### src/rtl/attribute_f2x_scheduler.sv
// attribute_f2x_scheduler: round-robin packet arbiter sharing one float-to-fixed converter, with a credit-guarded FWFT result FIFO
module attribute_f2x_scheduler #(
  parameter int DATA_WIDTH   = 32,
  parameter int CONV_LATENCY = 2,
  parameter int FIFO_DEPTH   = 8
) (
  input  logic                  aclk,
  input  logic                  resetn,
  input  logic                  s0_tvalid,
  output logic                  s0_tready,
  input  logic                  s0_tlast,
  input  logic [DATA_WIDTH-1:0] s0_tdata,
  input  logic                  s1_tvalid,
  output logic                  s1_tready,
  input  logic                  s1_tlast,
  input  logic [DATA_WIDTH-1:0] s1_tdata,
  output logic                  m_conv_tvalid,
  output logic                  m_conv_tlast,
  output logic                  m_conv_tid,
  output logic [DATA_WIDTH-1:0] m_conv_tdata,
  input  logic                  s_conv_tvalid,
  input  logic                  s_conv_tlast,
  input  logic                  s_conv_tid,
  input  logic [DATA_WIDTH-1:0] s_conv_tdata,
  output logic                  m_axis_tvalid,
  input  logic                  m_axis_tready,
  output logic                  m_axis_tlast,
  output logic                  m_axis_tid,
  output logic [DATA_WIDTH-1:0] m_axis_tdata,
  output logic                  overflow
);
  localparam int AW = $clog2(FIFO_DEPTH);
  localparam int CW = AW + 1;
  localparam int BW = $clog2(CONV_LATENCY + 1);
  typedef enum logic [1:0] {IDLE, LOCK0, LOCK1} state_t;
  state_t state, state_nx;
  logic last_grant, g_vld, g_id, credit, xfer, sel_last, conv_in, rd_en, wr_en, full;
  logic [DATA_WIDTH-1:0] sel_data;
  logic [CW-1:0] wr_ptr, rd_ptr, count, inflight;
  logic [BW-1:0] blank;
  logic [DATA_WIDTH+1:0] mem [FIFO_DEPTH];

  assign count         = wr_ptr - rd_ptr;
  assign full          = count == CW'(FIFO_DEPTH);
  assign m_axis_tvalid = count != '0;
  assign rd_en         = m_axis_tvalid & m_axis_tready;
  assign conv_in       = s_conv_tvalid & (blank == '0);
  assign wr_en         = conv_in & (~full | rd_en);
  assign {m_axis_tlast, m_axis_tid, m_axis_tdata} = mem[rd_ptr[AW-1:0]];

  // grant selection, credit check, handshake and next arbiter state
  always_comb begin
    g_vld     = (state != IDLE) | s0_tvalid | s1_tvalid;
    g_id      = state == LOCK1 ? 1'b1 : state == LOCK0 ? 1'b0 :
                (s0_tvalid & s1_tvalid) ? ~last_grant : s1_tvalid;
    credit    = ({1'b0, count} + {1'b0, inflight}) < (CW+1)'(FIFO_DEPTH);
    s0_tready = resetn & credit & g_vld & ~g_id;
    s1_tready = resetn & credit & g_vld & g_id;
    xfer      = (s0_tready & s0_tvalid) | (s1_tready & s1_tvalid);
    sel_last  = g_id ? s1_tlast : s0_tlast;
    sel_data  = g_id ? s1_tdata : s0_tdata;
    state_nx  = !xfer ? state : sel_last ? IDLE : g_id ? LOCK1 : LOCK0;
  end

  // arbiter state and round-robin history
  always_ff @(posedge aclk or negedge resetn) begin
    if (!resetn) begin
      state      <= IDLE;
      last_grant <= 1'b1;
    end else begin
      state      <= state_nx;
      last_grant <= (xfer & sel_last) ? g_id : last_grant;
    end
  end

  // registered issue port into the converter
  always_ff @(posedge aclk or negedge resetn) begin
    if (!resetn) begin
      m_conv_tvalid <= 1'b0;
      m_conv_tlast  <= 1'b0;
      m_conv_tid    <= 1'b0;
      m_conv_tdata  <= '0;
    end else begin
      m_conv_tvalid <= xfer;
      if (xfer) begin
        m_conv_tlast <= sel_last;
        m_conv_tid   <= g_id;
        m_conv_tdata <= sel_data;
      end
    end
  end

  // fragments inside the converter, and post-reset blanking of stale converter results
  always_ff @(posedge aclk or negedge resetn) begin
    if (!resetn) begin
      inflight <= '0;
      blank    <= BW'(CONV_LATENCY);
    end else begin
      inflight <= inflight + CW'(xfer) - CW'(conv_in);
      if (blank != '0) blank <= blank - BW'(1);
    end
  end

  // FIFO pointers and sticky overflow on a write that finds no room
  always_ff @(posedge aclk or negedge resetn) begin
    if (!resetn) begin
      wr_ptr   <= '0;
      rd_ptr   <= '0;
      overflow <= 1'b0;
    end else begin
      wr_ptr <= wr_ptr + CW'(wr_en);
      rd_ptr <= rd_ptr + CW'(rd_en);
      if (conv_in & full & ~rd_en) overflow <= 1'b1;
    end
  end

  // FIFO storage
  always_ff @(posedge aclk) begin
    if (wr_en) mem[wr_ptr[AW-1:0]] <= {s_conv_tlast, s_conv_tid, s_conv_tdata};
  end
endmodule

### config.mk
export PLATFORM = ihp-sg13g2
export DESIGN_NAME = attribute_f2x_scheduler
export DESIGN_NICKNAME = d
export VERILOG_FILES = /design/src/rtl/attribute_f2x_scheduler.sv
export SDC_FILE = /design/constraint.sdc
export NUM_CORES = 1
export LEC_CHECK = 0
export BUFFER_PORTS_ARGS = -buffer_cell sg13g2_buf_2
export CAP_MARGIN = 20
export CORE_MARGIN = 22
export CORE_UTILIZATION = 35
export CTS_CLUSTER_SIZE = 8
export DETAILED_ROUTE_END_ITERATION = 6
export PLACE_DENSITY = 0.49
export SYNTH_ARGS = -nofsm -noshare
export SYNTH_HDL_FRONTEND = slang
export SYNTH_SLANG_ARGS = --single-unit
### constraint.sdc
create_clock -name aclk -period 2.8 [get_ports aclk]
set_input_delay 0.28 -clock aclk [delete_from_list [all_inputs] [get_ports aclk]]
set_output_delay 0.28 -clock aclk [all_outputs]
set_load 0.005 [all_outputs]
### ihp-sg13g2_excerpts/config.mk
# Some lines of ihp-sg13g2/config.mk
# A value set with ?= is a default, which the design's own settings replace.
export DONT_USE_CELLS += \
sg13g2_lgcp_1 \
sg13g2_sighold \
sg13g2_slgcp_1 \
sg13g2_dfrbp_2
export IO_PLACER_V ?= Metal2
export IO_PLACER_H ?= Metal3
export MIN_ROUTING_LAYER    ?= Metal2
export MAX_ROUTING_LAYER    ?= Metal5
### ihp-sg13g2_excerpts/tech.lef
# Some lines of ihp-sg13g2/lef/sg13g2_tech.lef
LAYER Metal1
  TYPE ROUTING ;
  DIRECTION HORIZONTAL ;
  PITCH 0.42 ;
  WIDTH 0.16 ;
END Metal1
LAYER Metal2
  TYPE ROUTING ;
  DIRECTION VERTICAL ;
  PITCH 0.48 ;
  WIDTH 0.20 ;
END Metal2
LAYER Metal3
  TYPE ROUTING ;
  DIRECTION HORIZONTAL ;
  PITCH 0.42 ;
  WIDTH 0.20 ;
END Metal3
LAYER Metal4
  TYPE ROUTING ;
  DIRECTION VERTICAL ;
  PITCH 0.48 ;
  WIDTH 0.20 ;
END Metal4
LAYER Metal5
  TYPE ROUTING ;
  DIRECTION HORIZONTAL ;
  PITCH 0.42 ;
  WIDTH 0.20 ;
END Metal5
# Some lines of ihp-sg13g2/lef/sg13g2_stdcell.lef
SITE CoreSite
  CLASS CORE ;
  SIZE 0.48 BY 3.78 ;
END CoreSite
### ihp-sg13g2_excerpts/setRC.tcl
# Some lines of ihp-sg13g2/setRC.tcl
# kohm/um and pF/um, for estimates until the routed wires are extracted.
set_layer_rc -layer Metal2 -resistance 2.53519E-03 -capacitance 1.69121E-04
set_layer_rc -layer Metal3 -resistance 1.54329E-03 -capacitance 1.82832E-04
set_layer_rc -layer Metal4 -resistance 6.31424E-04 -capacitance 1.66454E-04
set_layer_rc -layer Metal5 -resistance 6.84051E-04 -capacitance 8.57431E-05
set_wire_rc -signal -resistance 2.07259E-03 -capacitance 1.73072E-04
set_wire_rc -clock -resistance 2.48603E-03 -capacitance 1.44812E-04
### ihp-sg13g2_excerpts/cells.lib
/* Excerpt of the cell library that the flow read, with its values unchanged. Cells: for some kinds
   of gate, the type with the most instances after synthesis of run 1. Some cells of the worst setup
   path after synthesis of run 1 are included. Delay tables are given for some arcs of that path,
   cut to the rows and columns near its slews and loads. Of an arc's conditions, only those that set
   its delay on the path are kept. Other cells, attributes and tables are omitted. */
/* ihp-sg13g2/lib/sg13g2_stdcell_typ_1p20V_25C.lib */
library (sg13g2_stdcell_typ_1p20V_25C) {
  delay_model : table_lookup;
  capacitive_load_unit (1,pf);
  leakage_power_unit : "1pW";
  time_unit : "1ns";
  voltage_unit : "1V";
  nom_temperature : 25;
  nom_voltage : 1.2;
  operating_conditions (sg13g2_stdcell_typ_1p20V_25C) {
    process : 1;
    temperature : 25;
    voltage : 1.2;
  }
  lu_table_template (TIMING_DELAY_7x7ds1) {
    variable_1 : input_net_transition;
    variable_2 : total_output_net_capacitance;
  }
  cell (sg13g2_a21o_1) {
    area : 12.7008;
    pin (X) {
      direction : "output";
      function : "((A1*A2)+B1)";
      timing () {
        related_pin : "A1";
        timing_sense : positive_unate;
        timing_type : combinational;
        when : "!B1";
        cell_fall (TIMING_DELAY_7x7ds1) {
          index_1 ("0.0186, 0.0966, 0.174");
          index_2 ("0.001, 0.0234");
          values ( \
            "0.0920313, 0.15567", \
            "0.121914, 0.18623", \
            "0.142003, 0.208081" \
          );
        }
      }
    }
    pin (A1) {
      direction : "input";
      capacitance : 0.00271758;
    }
    pin (A2) {
      direction : "input";
      capacitance : 0.00280734;
    }
    pin (B1) {
      direction : "input";
      capacitance : 0.00263163;
    }
  }
  cell (sg13g2_buf_1) {
    area : 7.2576;
    cell_leakage_power : 110.317;
    pin (X) {
      direction : "output";
      function : "A";
    }
    pin (A) {
      direction : "input";
      capacitance : 0.00226339;
    }
  }
  cell (sg13g2_dfrbpq_1) {
    area : 48.9888;
    cell_leakage_power : 510.516;
    pin (Q) {
      direction : "output";
      function : "IQ";
      timing () {
        related_pin : "CLK";
        timing_sense : non_unate;
        timing_type : rising_edge;
        cell_rise (TIMING_DELAY_7x7ds1) {
          index_1 ("0.0186, 0.0966");
          index_2 ("0.001, 0.0234, 0.039");
          values ( \
            "0.156312, 0.221556, 0.264872", \
            "0.193883, 0.259702, 0.303134" \
          );
        }
      }
    }
    pin (CLK) {
      direction : "input";
      capacitance : 0.00276968;
    }
    pin (D) {
      direction : "input";
      capacitance : 0.00141962;
    }
    pin (RESET_B) {
      direction : "input";
      capacitance : 0.00508666;
    }
    ff (IQ,IQN) {
      clear : "RESET_B'";
      clocked_on : "CLK";
      next_state : "D";
    }
  }
  cell (sg13g2_mux2_1) {
    area : 18.144;
    cell_leakage_power : 246.339;
    pin (X) {
      direction : "output";
      function : "(!S*A0)+(S*A1)";
      timing () {
        related_pin : "S";
        timing_sense : negative_unate;
        timing_type : combinational;
        when : "(A0 * !A1)";
        cell_fall (TIMING_DELAY_7x7ds1) {
          index_1 ("0.0186, 0.0966");
          index_2 ("0.001, 0.0234, 0.039");
          values ( \
            "0.138607, 0.204684, 0.240811", \
            "0.171992, 0.237997, 0.274246" \
          );
        }
      }
    }
    pin (A0) {
      direction : "input";
      capacitance : 0.00278055;
    }
    pin (A1) {
      direction : "input";
      capacitance : 0.00288461;
    }
    pin (S) {
      direction : "input";
      capacitance : 0.00505031;
    }
  }
  cell (sg13g2_nor2_1) {
    area : 7.2576;
    cell_leakage_power : 82.9235;
    pin (Y) {
      direction : "output";
      function : "!(A+B)";
    }
    pin (A) {
      direction : "input";
      capacitance : 0.00304068;
    }
    pin (B) {
      direction : "input";
      capacitance : 0.00291906;
    }
  }
  cell (sg13g2_nor2b_1) {
    area : 9.072;
    pin (Y) {
      direction : "output";
      function : "!(A+!B_N)";
      timing () {
        related_pin : "A";
        timing_sense : negative_unate;
        timing_type : combinational;
        cell_fall (TIMING_DELAY_7x7ds1) {
          index_1 ("0.0186, 0.0966");
          index_2 ("0.001, 0.0234");
          values ( \
            "0.0218649, 0.0737125", \
            "0.0430792, 0.119788" \
          );
        }
      }
    }
    pin (A) {
      direction : "input";
      capacitance : 0.00292348;
    }
    pin (B_N) {
      direction : "input";
      capacitance : 0.00226593;
    }
  }
}
Yosys cells after proc, flatten, opt, wreduce, memory -nomap -nowiden

Memory sizes are Yosys's and may differ from the RTL's.
Cells that the tools add are included.

Memories: 1
Bits in registers: 53
Memory bits (writable): 272
Input port bits: 106
Bits in latches: 0
Output and inout bits: 73
Bits in read-only memories: 0

Memory list:

| memory | depth | bits a word | read ports | clocked after Yosys merged registers in | write ports | RTL line | RTL |
|---|---|---|---|---|---|---|---|
| mem    | 8     | 34          | 1          | 0                                       | 1           | 41       | `logic [DATA_WIDTH+1:0] mem [FIFO_DEPTH];` |

Reduce and logical (&&, ||, !) cells: 4
Equal/unequal tests: 3
$lt $le $gt $ge: 1
Bitwise gates (word level): 21
Multiply operators: 0
Shift-type cells: 0
Div/mod/pow operators: 0
Muxes and demuxes: 9
Add/sub/neg operators: 7

Operator list:

| operator              | count |
|---|---|
| $mux W32              | 1 |
| $and A1 B1 Y1         | 13 |
| $add A4 B1 Y4         | 3 |
| $mux W1               | 6 |
| $add A4 B4 Y5         | 1 |
| $lt A5 B4 Y1 const B  | 1 |
| $eq A4 B4 Y1 const B  | 1 |
| $mux W2               | 2 |
| $not A1 Y1            | 4 |
| $or A1 B1 Y1          | 4 |
| $reduce_bool A2 Y1    | 2 |
| $reduce_bool A4 Y1    | 1 |
| $sub A4 B1 Y4         | 1 |
| $sub A4 B4 Y4         | 1 |
| $eq A2 B1 Y1 const B  | 1 |
| $eq A2 B2 Y1 const B  | 1 |
| $logic_not A2 Y1      | 1 |
| $sub A2 B1 Y2 const B | 1 |

Depth between registers and ports, before layout

Gate-level depths: netlist of run 1.

Depth in word-level cells: 10
Mapped depth: 11

Worst setup path before layout of run 1

Ideal clock, no wire load.

Path type: reg-to-reg
Start: register wr_ptr[2]
End: memory mem[0][0] (netlist bit)
Data required time: 2.678 ns
Stages on the path, launching flop included: 12
Slack: 1.377 ns
Buffers on the path: 4
Data arrival time: 1.301 ns
Cell sequence: dfrbpq_1 buf_4 nor2b_1 a21oi_2 a21o_1 nand2_2 a21o_1 buf_4 nor4_2 buf_8 buf_8 mux2_1

Word-level cells in the longest chain between the ends: 7
Elaborated cells on any way between the ends: 9
Those cells by class: 1 x add/sub; 1 x eq/ne; 2 x mux; 4 x bitwise; 1 x reduce/logical

RTL lines:

| what                                               | RTL line | RTL |
|---|---|---|
| start: declaration                                 | 39       | `logic [CW-1:0] wr_ptr, rd_ptr, count, inflight;` |
| start signal: assignment                           | 111      | `wr_ptr <= wr_ptr + CW'(wr_en);` |
| $sub A4 B4 Y4                                      | 43       | `assign count = wr_ptr - rd_ptr;` |
| $reduce_bool A4 Y1 or $eq A4 B4 Y1 (tied branches) | 45, 44   |  |
| $and A1 B1 Y1 or $not A1 Y1 (tied branches)        | 46, 48   |  |
| $or A1 B1 Y1                                       | 48       | `assign wr_en = conv_in & (~full \| rd_en);` |
| $and A1 B1 Y1                                      | 48       |  |
| $mux W1                                            | 119      | `if (wr_en) mem[wr_ptr[AW-1:0]] <= {s_conv_tlast, s_conv_tid, s_conv_tdata};` |
| $mux W1 (implied by the code)                      | 119      |  |
| end: declaration                                   | 41       |  |

Parallel ways exist; a longest one is shown, timed or not.

Final worst setup path of run 1

Start: register rd_ptr[2]
End: output port m_axis_tdata[17]

Word-level cells in the longest chain between the ends: 1

RTL lines:

| what                     | RTL line | RTL |
|---|---|---|
| start: declaration       | 39       |  |
| start signal: assignment | 112      | `rd_ptr <= rd_ptr + CW'(rd_en);` |
| $mem_v2 Z8 W34           | n/a      |  |
| end: declaration         | 29       | `output logic [DATA_WIDTH-1:0] m_axis_tdata,` |

Every way passes these cells.

Use of the excerpt's cells after synthesis of run 1

Cells by type:

| library cell                  | count | total area (sq um) |
|---|---|---|
| mux2_1                        | 374   | 6785.9 |
| dfrbpq_1                      | 325   | 15921.4 |
| buf_1                         | 59    | 428.2 |
| nor2_1                        | 12    | 87.1 |
| nor2b_1                       | 6     | 54.4 |
| a21o_1                        | 3     | 38.1 |
| types not in the excerpt (28) | 208   | 4601.3 |
| total                         | 987   | 27916.4 |

Slew, load and delay along the worst setup path after synthesis of run 1

Ideal clock, no wire load.

Path type: reg-to-reg
Launch clock arrival: 0.0000 ns

Arcs:

| library cell | pins     | transitions  | input slew (ns) | fanout | output load (pF) | cell delay (ns) |
|---|---|---|---|---|---|---|
| dfrbpq_1     | CLK to Q | rise to rise | 0.0000          | 3      | 0.0128           | 0.1817 |
| buf_4        | A to X   | rise to rise | 0.0625          | 10     | 0.0442           | 0.1299 |
| nor2b_1      | A to Y   | rise to fall | 0.0613          | 1      | 0.0055           | 0.0466 |
| a21oi_2      | B1 to Y  | fall to rise | 0.0326          | 2      | 0.0060           | 0.0598 |
| a21o_1       | A2 to X  | rise to rise | 0.0528          | 2      | 0.0091           | 0.1247 |
| nand2_2      | B to Y   | rise to fall | 0.0520          | 5      | 0.0166           | 0.0795 |
| a21o_1       | A1 to X  | fall to fall | 0.0668          | 1      | 0.0036           | 0.1178 |
| buf_4        | A to X   | fall to fall | 0.0300          | 6      | 0.0277           | 0.0865 |
| nor4_2       | D to Y   | fall to rise | 0.0361          | 1      | 0.0087           | 0.1145 |
| buf_8        | A to X   | rise to rise | 0.1364          | 7      | 0.0465           | 0.1247 |
| buf_8        | A to X   | rise to rise | 0.0412          | 10     | 0.0510           | 0.0865 |
| mux2_1       | S to X   | rise to fall | 0.0394          | 1      | 0.0014           | 0.1488 |

Data arrival time: 1.3009 ns
Data required time: 2.6779 ns
Slack: 1.3770 ns

==> results of run 1 <==
## layer usage
metal | track usage | wire length [um] | share of wire | vias to the layer above
Metal1 | - | - | - | 4647
Metal2 | 0.139 | 25700 | 0.50 | 3885
Metal5 | 0 | 12 | 0.00023 | -
Metal4 | 0 | 27 | 0.00053 | 4
Metal3 | 0.112 | 25400 | 0.50 | 16
## worst max-delay path by stage
stage                     startpoint                to  cells after the start
after floorplan            wr_ptr[2]         mem[0][0]                     11
after global placement     rd_ptr[1]        mem[7][10]                      9
after detailed placement   rd_ptr[1]         mem[7][8]                      9
after CTS                  rd_ptr[2]  m_axis_tdata[16]                      6
after global routing       rd_ptr[2]  m_axis_tdata[11]                      6
final                      rd_ptr[2]  m_axis_tdata[17]                      6
## power breakdown
part / switching, mW / internal, mW
Sequential: 0.803 / 9.46
Clock: 1.46 / 2.98
Combinational: 2.20 / 3.75
Total: 4.46 / 16.2
## layout by cell type (no fill, tap or decap), types with 4 or more instances in the layout
| cell type | instances |
|---|---|
| a21oi_1 | 4 |
| buf_1 | 80 |
| buf_16 | 57 |
| buf_2 | 195 |
| dfrbpq_1 | 325 |
| inv_1 | 9 |
| mux2_1 | 374 |
| mux4_1 | 68 |
| nand2_1 | 7 |
| nand2b_1 | 10 |
| nand3_1 | 5 |
| nand4_1 | 8 |
| nor2_1 | 12 |
| nor2b_1 | 6 |
| o21ai_1 | 9 |
| tiehi | 272 |
| xnor2_1 | 11 |
| xor2_1 | 4 |
## metrics by stage
step                utilization  instances  power [mW]
floorplan                     -       1258        14.7
global placement          0.391       1431        16.4
detailed placement        0.391       1431        16.4
CTS                       0.424       1489        20.9
global route              0.424       1489        21.7
finish                    0.424       1489        20.6
## Yosys cell counts, types with 5 or more instances
library cell,number,area share
nand2_1,7,0.0018
mux2_1,374,0.24
nand4_1,8,0.0031
nand3_1,5,0.0016
o21ai_1,9,0.0029
nand2b_1,10,0.0032
buf_4,7,0.0036
dfrbpq_1,325,0.57
buf_8,36,0.030
nor2_1,12,0.0031
buf_1,59,0.015
xnor2_1,11,0.0057
nor2b_1,6,0.0019
inv_1,9,0.0018
mux4_1,68,0.093
## cell families (layout without fill, tap and decap cells)
kind of cell	Yosys count	after routing
AOI/OAI and AO/OA	21	21
xor gates and xnor gates	15	15
buffers and inverters	114	345
DFF	325	325
muxes	442	442
other	1	272
and+or+nand+nor	69	69
## worst max-delay path: stages, from the launching register on
cell and delay [ps]:
dfrbpq_1 250, buf_1 300, buf_2 300, buf_1 410, mux4_1 330, mux2_1 150
buf_2 100
## final cells by class
class | instances | area, um^2 | share of cell area
Sequential cell | 325 | 15900 | 0.476
Tie cell | 272 | 1970 | 0.0590
Multi-Input combinational cell | 547 | 10500 | 0.314
Timing Repair Buffer | 277 | 2380 | 0.0711
Clock buffer | 58 | 2610 | 0.0779
Inverter | 10 | 83.5 | 0.00249
## sequential cells by signal, summed over array words and instances (netlist names), 2 cells and up
name	cells
mem	272
rd_ptr	4
m_conv_tdata	32
state	2
wr_ptr	4
blank	2
inflight	4
==> flow_summary_export.csv, run 1 <==
group,metric,value,unit
sta,worst_pin_slew,589,ps
logic_synthesis,synthSimpleGateAreaFrac,0.0245,
grt,grt_pass1_wl,75700,um
critical_path,required,2520,ps
grt,antenna_found_initial,0,
detailed_routing,vias,8552,
die,dieArea,107000,um^2
logic_synthesis,ys_ff_latch,325,
grt,grt_use_total,0.0622,
logic_synthesis,synthXorXnorAreaFrac,0.00780,
placed_design,dpl_cell_area,30900,um^2
critical_path,cp-end-kind,"output port",
die,die_h,326,um
sta,drv_slew,0,
critical_path,worst_r2r_endpoint,"mem[1][14]",
die,initial_core_util,0.354,
clocking,clock_latency,280,ps
die,die_w,326,um
logic_synthesis,postSynthAreaPerCell,28.3,um^2
clocking,cts_root_buffer,"buf_16",
critical_path,r2r_setup_slack,560,ps
critical_path,cp_max_fo,8,
detailed_routing,drt-total-wl,51100,um
critical_path,criticalPathCategory,"flip-flop to output port",
sta,skew,6.97,ps
clocking,cts-buffers-inserted,50,
clocking,cts_setup_buffers,0,
power_and_ir_drop,powerDensity,617,nW/um^2
die,fp-row-count,74,
sta,layout_min_cycle_time,2400,ps
logic_synthesis,netlist_area,27900,um^2
sta,post-route-period-util,0.857,
power_and_ir_drop,leakage,3090,nW
logic_synthesis,synth_cells,987,
power_and_ir_drop,vdd_ir_drop_max,0.00719,V
logic_synthesis,yosysWarnings,1,
finish,syn_to_final_growth,19.9,%
sta,worst_slack,400,ps
sta,max_slew_margin,0.765,
finish,fillers,4550,
detailed_routing,remaining_drc_errors,0,
clocking,cts_sinks,325,
hold_path,hold_start,"s0_tlast",
finish,antenna_cells,0,
sta,rsz0062_at_grt,"false",
grt,first_global_vias,9832,
hold_path,worstHoldEndpoint,"last_grant",
placed_design,io_buffers,178,
sta,fin_tns_setup,0,ps
sta,fin_hold_ws,210,ps
detailed_routing,drt_iter0_drc,196,
detailed_routing,postRouteAntennaNets,0,
logic_synthesis,seq_area_frac_synth,0.570,
grt,grt_max_degree,9,
detailed_routing,vias_per_cell,5.74,
critical_path,r2r_cells,9,
sta,setup_viol,0,
finish,design_area,33500,um^2
clocking,htree_num_levels,3,
clocking,clk_pin_slew_worst_paths,20,ps
die,ios,179,
detailed_routing,wl_per_cell,34.3,um
status,status,"complete, no violations",
sta,finalHoldViolations,0,
placed_design,globalplace.congestion,0.560,
hold_path,hold_class,"primary input to flip-flop",
grt,grt_overflow,0,
logic_synthesis,synth-main-ff-cell,"dfrbpq_1",
logic_synthesis,synth_cell_types,34,
hold_path,whs_path_depth,3,
clocking,cts.path.max_buffers,3,
die,core,78900,um^2
clocking,ctsHoldBuffers,0,
detailed_routing,dr.pass1.iters,5,
placed_design,hpwl,37800,um
finish,nets,1589,
finish,layout-drive-gt1-share,0.178,
critical_path,r2r-start,"rd_ptr[1]",
clocking,tritoncts,"built",
placed_design,preCtsSetupSlack,451,ps
critical_path,start_kind,"flip-flop",
logic_synthesis,synthMuxAreaShare,0.336,
logic_synthesis,synth_comb_area_leader,"multiplexers",
flow_run,maxCapViolCount,0,
clocking,cts.repair.resized,0,
die,nWellTaps,0,
logic_synthesis,synth_compound_area_frac,0.00819,
sta,clock.fmax,0.417,GHz
sta,drv_fanout,0,
critical_path,crit_arrival,2120,ps
Note: power is estimated with default switching activity, not from simulation.
==> run 2, diff against run 1 <==
--- a/config.mk
+++ b/config.mk
@@ -9,6 +9,7 @@
 export CAP_MARGIN = 20
 export CORE_MARGIN = 22
 export CORE_UTILIZATION = 35
+export CTS_BUF_LIST = sg13g2_buf_4 sg13g2_buf_8
 export CTS_CLUSTER_SIZE = 8
 export DETAILED_ROUTE_END_ITERATION = 6
 export PLACE_DENSITY = 0.49
==> flow_summary_export.csv, run 2 (same netlist as run 1, synthesis figures left out) <==
group,metric,value,unit
detailed_routing,postRouteAntennaNets,0,
finish,fin_cells,1490,
grt,grt_use_metal3,0.113,
grt,top_usage_layer,"Metal2",
critical_path,crit_arrival,2150,ps
sta,post-route-period-util,0.868,
detailed_routing,drt_iter0_drc,221,
critical_path,start_kind,"flip-flop",
grt,first_global_vias,9813,
finish,antenna_cells,0,
finish,fillers,4649,
power_and_ir_drop,vdd_ir_drop_max,0.00377,V
detailed_routing,wl_metal2,25600,um
sta,skew,9.26,ps
finish,final_common_cell,"mux2_1",
die,dieArea,107000,um^2
placed_design,hpwl,37800,um
clocking,ctsHoldBuffers,0,
detailed_routing,dr_wl_metal3,25500,um
sta,max_slew_margin,0.776,
clocking,cts_sinks,325,
clocking,cts.repair.resized,0,
placed_design,io_buffers,178,
die,nWellTaps,0,
grt,grt_overflow,0,
critical_path,criticalPathCategory,"flip-flop to output port",
die,ios,179,
clocking,cts_setup_buffers,0,
die,die_h,326,um
die,die_w,326,um
critical_path,r2r_cells,9,
power_and_ir_drop,leakage,3130,nW
grt,grt_max_degree,9,
grt,antenna_found_initial,0,
grt,grtUsagemetal2,0.140,
die,core,78900,um^2
detailed_routing,dr.pass1.iters,4,
sta,layout_min_cycle_time,2430,ps
hold_path,hold_class,"primary input to flip-flop",
finish,largest_reg_flops,272,
placed_design,globalplace.congestion,0.560,
critical_path,required,2520,ps
detailed_routing,drt-total-wl,51300,um
detailed_routing,routed-wl-metal4,228,um
die,fp-row-count,74,
critical_path,cp-end-kind,"output port",
sta,clock.fmax,0.411,GHz
detailed_routing,vias,8544,
hold_path,whs_path_depth,3,
status,status,"complete, no violations",
sta,worst_pin_slew,563,ps
grt,grt_use_total,0.0625,
sta,setup_viol,0,
sta,drv_fanout,0,
finish,layout-drive-gt1-share,0.178,
finish,final_cell_mix,"mux2_1 (374), dfrbpq_1 (325), tiehi (272), buf_2 (195), buf_1 (80)",
clocking,cts.path.max_buffers,3,
clocking,clk_pin_slew_worst_paths,30,ps
sta,fin_tns_setup,0,ps
placed_design,preCtsSetupSlack,451,ps
die,initial_core_util,0.354,
critical_path,cp_max_fo,8,
placed_design,place_inst,1431,
clocking,htree_num_levels,3,
power_and_ir_drop,powerDensity,587,nW/um^2
sta,drv_slew,0,
detailed_routing,vias_per_cell,5.73,
finish,syn_to_final_growth,15.4,%
detailed_routing,remaining_drc_errors,0,
grt,metal4_usage,0,
grt,grt_pass1_wl,75900,um
clocking,cts-buffers-inserted,50,
sta,rsz0062_at_grt,"false",
flow_run,maxCapViolCount,0,
detailed_routing,wl_per_cell,34.4,um
clocking,clock_latency,310,ps
clocking,tritoncts,"built",
finish,nets,1589,
sta,finalHoldViolations,0,
clocking,cts_root_buffer,"buf_8",
sta,worst_slack,369,ps
-- run 2: cell count changes in the layout (fill, tap and decap cells not counted) --
cell	change
buf_8	+56
inv_2	+1
buf_16	-57
inv_1	+1
-- run 2: critical path, cell delays in order, from the launching register on --
cell and delay, ps:
dfrbpq_1 250, buf_1 300, buf_2 300, buf_1 410
mux4_1 360, mux2_1 130, buf_2 80
-- run 2: metal layers --
layer,share of wire,vias to the layer above
Metal1,-,4647
Metal2,0.50,3876
Metal3,0.50,21
Metal4,0.0044,0
Metal5,0,-
-- run 2: through the flow --
stage | hold WS, ps | power [mW] | utilization | area (um^2)
5_1_grt | 131 | 19.9 | 0.408 | 32200
4_1_cts | 129 | 19.2 | 0.408 | 32200
3_3_place_gp | 247 | 16.4 | 0.391 | 30900
2_1_floorplan | 237 | 14.7 | - | 29900
3_5_place_dp | 255 | 16.4 | 0.391 | 30900
6_report | 178 | 18.9 | 0.408 | 32200
-- run 2: where the power goes --
group	total, mW	internal [mW]	switching (mW)
Combinational	5.95	3.75	2.20
Clock	2.72	1.50	1.21
Sequential	10.3	9.44	0.806
-- run 2: worst paths after layout --
kind | slack [ps] | from | to
min in group asynchronous | 220 | resetn | m_conv_tdata[23]
hold reg to reg | 270 | blank[0] | blank[0]
max in group asynchronous | 1830 | resetn | rd_ptr[2]
setup reg to reg | 560 | rd_ptr[1] | mem[1][14]
hold / removal | 180 | s0_tlast | last_grant
setup / recovery | 370 | rd_ptr[2] | m_axis_tdata[16]
-- run 2: area by class of cell --
class,count,area (um^2),area share
Sequential cell,325,15900,0.494
Timing Repair Buffer,277,2380,0.0738
Inverter,10,83.5,0.00259
Clock inverter,2,12.7,0.000394
Multi-Input combinational cell,547,10500,0.326
Tie cell,272,1970,0.0613
Clock buffer,57,1340,0.0417
==> run 3, diff against run 2 <==
--- a/config.mk
+++ b/config.mk
@@ -12,7 +12,6 @@
 export CTS_BUF_LIST = sg13g2_buf_4 sg13g2_buf_8
 export CTS_CLUSTER_SIZE = 8
 export DETAILED_ROUTE_END_ITERATION = 6
-export PLACE_DENSITY = 0.49
 export SYNTH_ARGS = -nofsm -noshare
 export SYNTH_HDL_FRONTEND = slang
 export SYNTH_SLANG_ARGS = --single-unit
==> flow_summary_export.csv, run 3 (same netlist as run 1, synthesis figures left out) <==
group,metric,value,unit
clocking,cts_root_buffer,"buf_8",
critical_path,criticalPathCategory,"flip-flop to output port",
clocking,cts-buffers-inserted,50,
grt,grt_pass1_wl,75000,um
sta,drv_slew,0,
detailed_routing,wl_per_cell,33.3,um
die,die_w,326,um
placed_design,hpwl,37400,um
detailed_routing,wl_metal2,26800,um
sta,drv_fanout,0,
clocking,cts_sinks,325,
detailed_routing,routed-wl-metal4,109,um
grt,grt_max_degree,9,
die,die_h,326,um
placed_design,globalplace.congestion,0.557,
hold_path,hold_class,"primary input to flip-flop",
die,dieArea,107000,um^2
sta,fin_tns_setup,0,ps
critical_path,required,2520,ps
clocking,clk_pin_slew_worst_paths,40,ps
clocking,cts.path.max_buffers,3,
placed_design,io_buffers,178,
detailed_routing,vias_per_cell,5.74,
sta,setup_viol,0,
power_and_ir_drop,leakage,3130,nW
clocking,tritoncts,"built",
placed_design,place_inst,1433,
finish,syn_to_final_growth,15.6,%
die,ios,179,
sta,rsz0062_at_grt,"false",
grt,antenna_found_initial,0,
detailed_routing,vias,8563,
clocking,htree_num_levels,3,
clocking,clock_latency,310,ps
detailed_routing,drt_iter0_drc,285,
sta,layout_min_cycle_time,2350,ps
grt,grt_use_total,0.0611,
die,initial_core_util,0.354,
detailed_routing,dr_wl_metal3,22700,um
detailed_routing,postRouteAntennaNets,0,
finish,fin_cells,1492,
finish,fin_util,0.409,
sta,clock.fmax,0.426,GHz
finish,final_common_cell,"mux2_1",
critical_path,cp-end-kind,"output port",
clocking,cts.repair.resized,0,
sta,post-route-period-util,0.838,
flow_run,maxCapViolCount,0,
detailed_routing,drt-total-wl,49700,um
sta,skew,13.8,ps
die,nWellTaps,0,
die,fp-row-count,74,
clocking,ctsHoldBuffers,0,
grt,grt_overflow,0,
finish,layout-drive-gt1-share,0.178,
finish,nets,1591,
sta,finalHoldViolations,0,
critical_path,start_kind,"flip-flop",
finish,antenna_cells,0,
power_and_ir_drop,vdd_ir_drop_max,0.00701,V
sta,worst_pin_slew,622,ps
clocking,cts_setup_buffers,0,
power_and_ir_drop,p_total,18.9,mW
status,status,"complete, no violations",
power_and_ir_drop,powerDensity,586,nW/um^2
detailed_routing,remaining_drc_errors,0,
grt,first_global_vias,9865,
sta,max_slew_margin,0.752,
critical_path,crit_arrival,2070,ps
finish,final_cell_mix,"mux2_1 (374), dfrbpq_1 (325), tiehi (272), buf_2 (193), buf_1 (81)",
detailed_routing,dr.pass1.iters,4,
critical_path,cp_max_fo,8,
finish,largest_reg_flops,272,
die,core,78900,um^2
[run 3: report_power, final]
group          internal (mW)  switching, mW
combinational           3.76           2.23
sequential              9.45          0.797
clock                   1.50           1.18
total                   14.7           4.21
[run 3: stage by stage]
stage | hold slack [ps] | area [um^2] | setup slack (ps)
after floorplan | 237 | 29900 | 1380
after global placement | 246 | 30900 | 681
after detailed placement | 254 | 30900 | 645
after CTS | 138 | 32300 | 354
after global routing | 138 | 32300 | 264
final | 181 | 32300 | 453
[run 3: layout make-up]
cell class	instances	area, um^2
fillers	4586	46700
flip-flops and latches	325	15900
multi-input cells	547	10500
repair buffers	279	2420
tie cells	272	1970
clock buffers	57	1340
inverters	10	83.5
clock inverters	2	12.7
[run 3: worst max-delay path: stages, from the launching register on]
cell,delay [ps]
dfrbpq_1,200
buf_1,230
buf_1,320
buf_1,430
mux4_1,330
mux2_1,150
buf_2,90
[run 3: routing by layer]
metal / share of wire / global-route usage / vias up
Metal5: 0.0018 / 0 / -
Metal2: 0.54 / 0.146 / 3870
Metal4: 0.0022 / 0 / 3
Metal3: 0.46 / 0.103 / 30
Metal1: - / - / 4660
[run 3: worst paths after layout]
path | start | slack (ps) | depth (start not counted) | endpoint
max in group asynchronous | resetn | 1850 | 4 | m_conv_tdata[17]
max reg2reg | wr_ptr[0] | 650 | 10 | m_conv_tdata[8]
max | rd_ptr[2] | 450 | 6 | m_axis_tdata[20]
min | s1_tvalid | 180 | 3 | state[1]
min in group asynchronous | resetn | 200 | 1 | m_conv_tdata[19]
min reg2reg | blank[0] | 260 | 1 | blank[0]
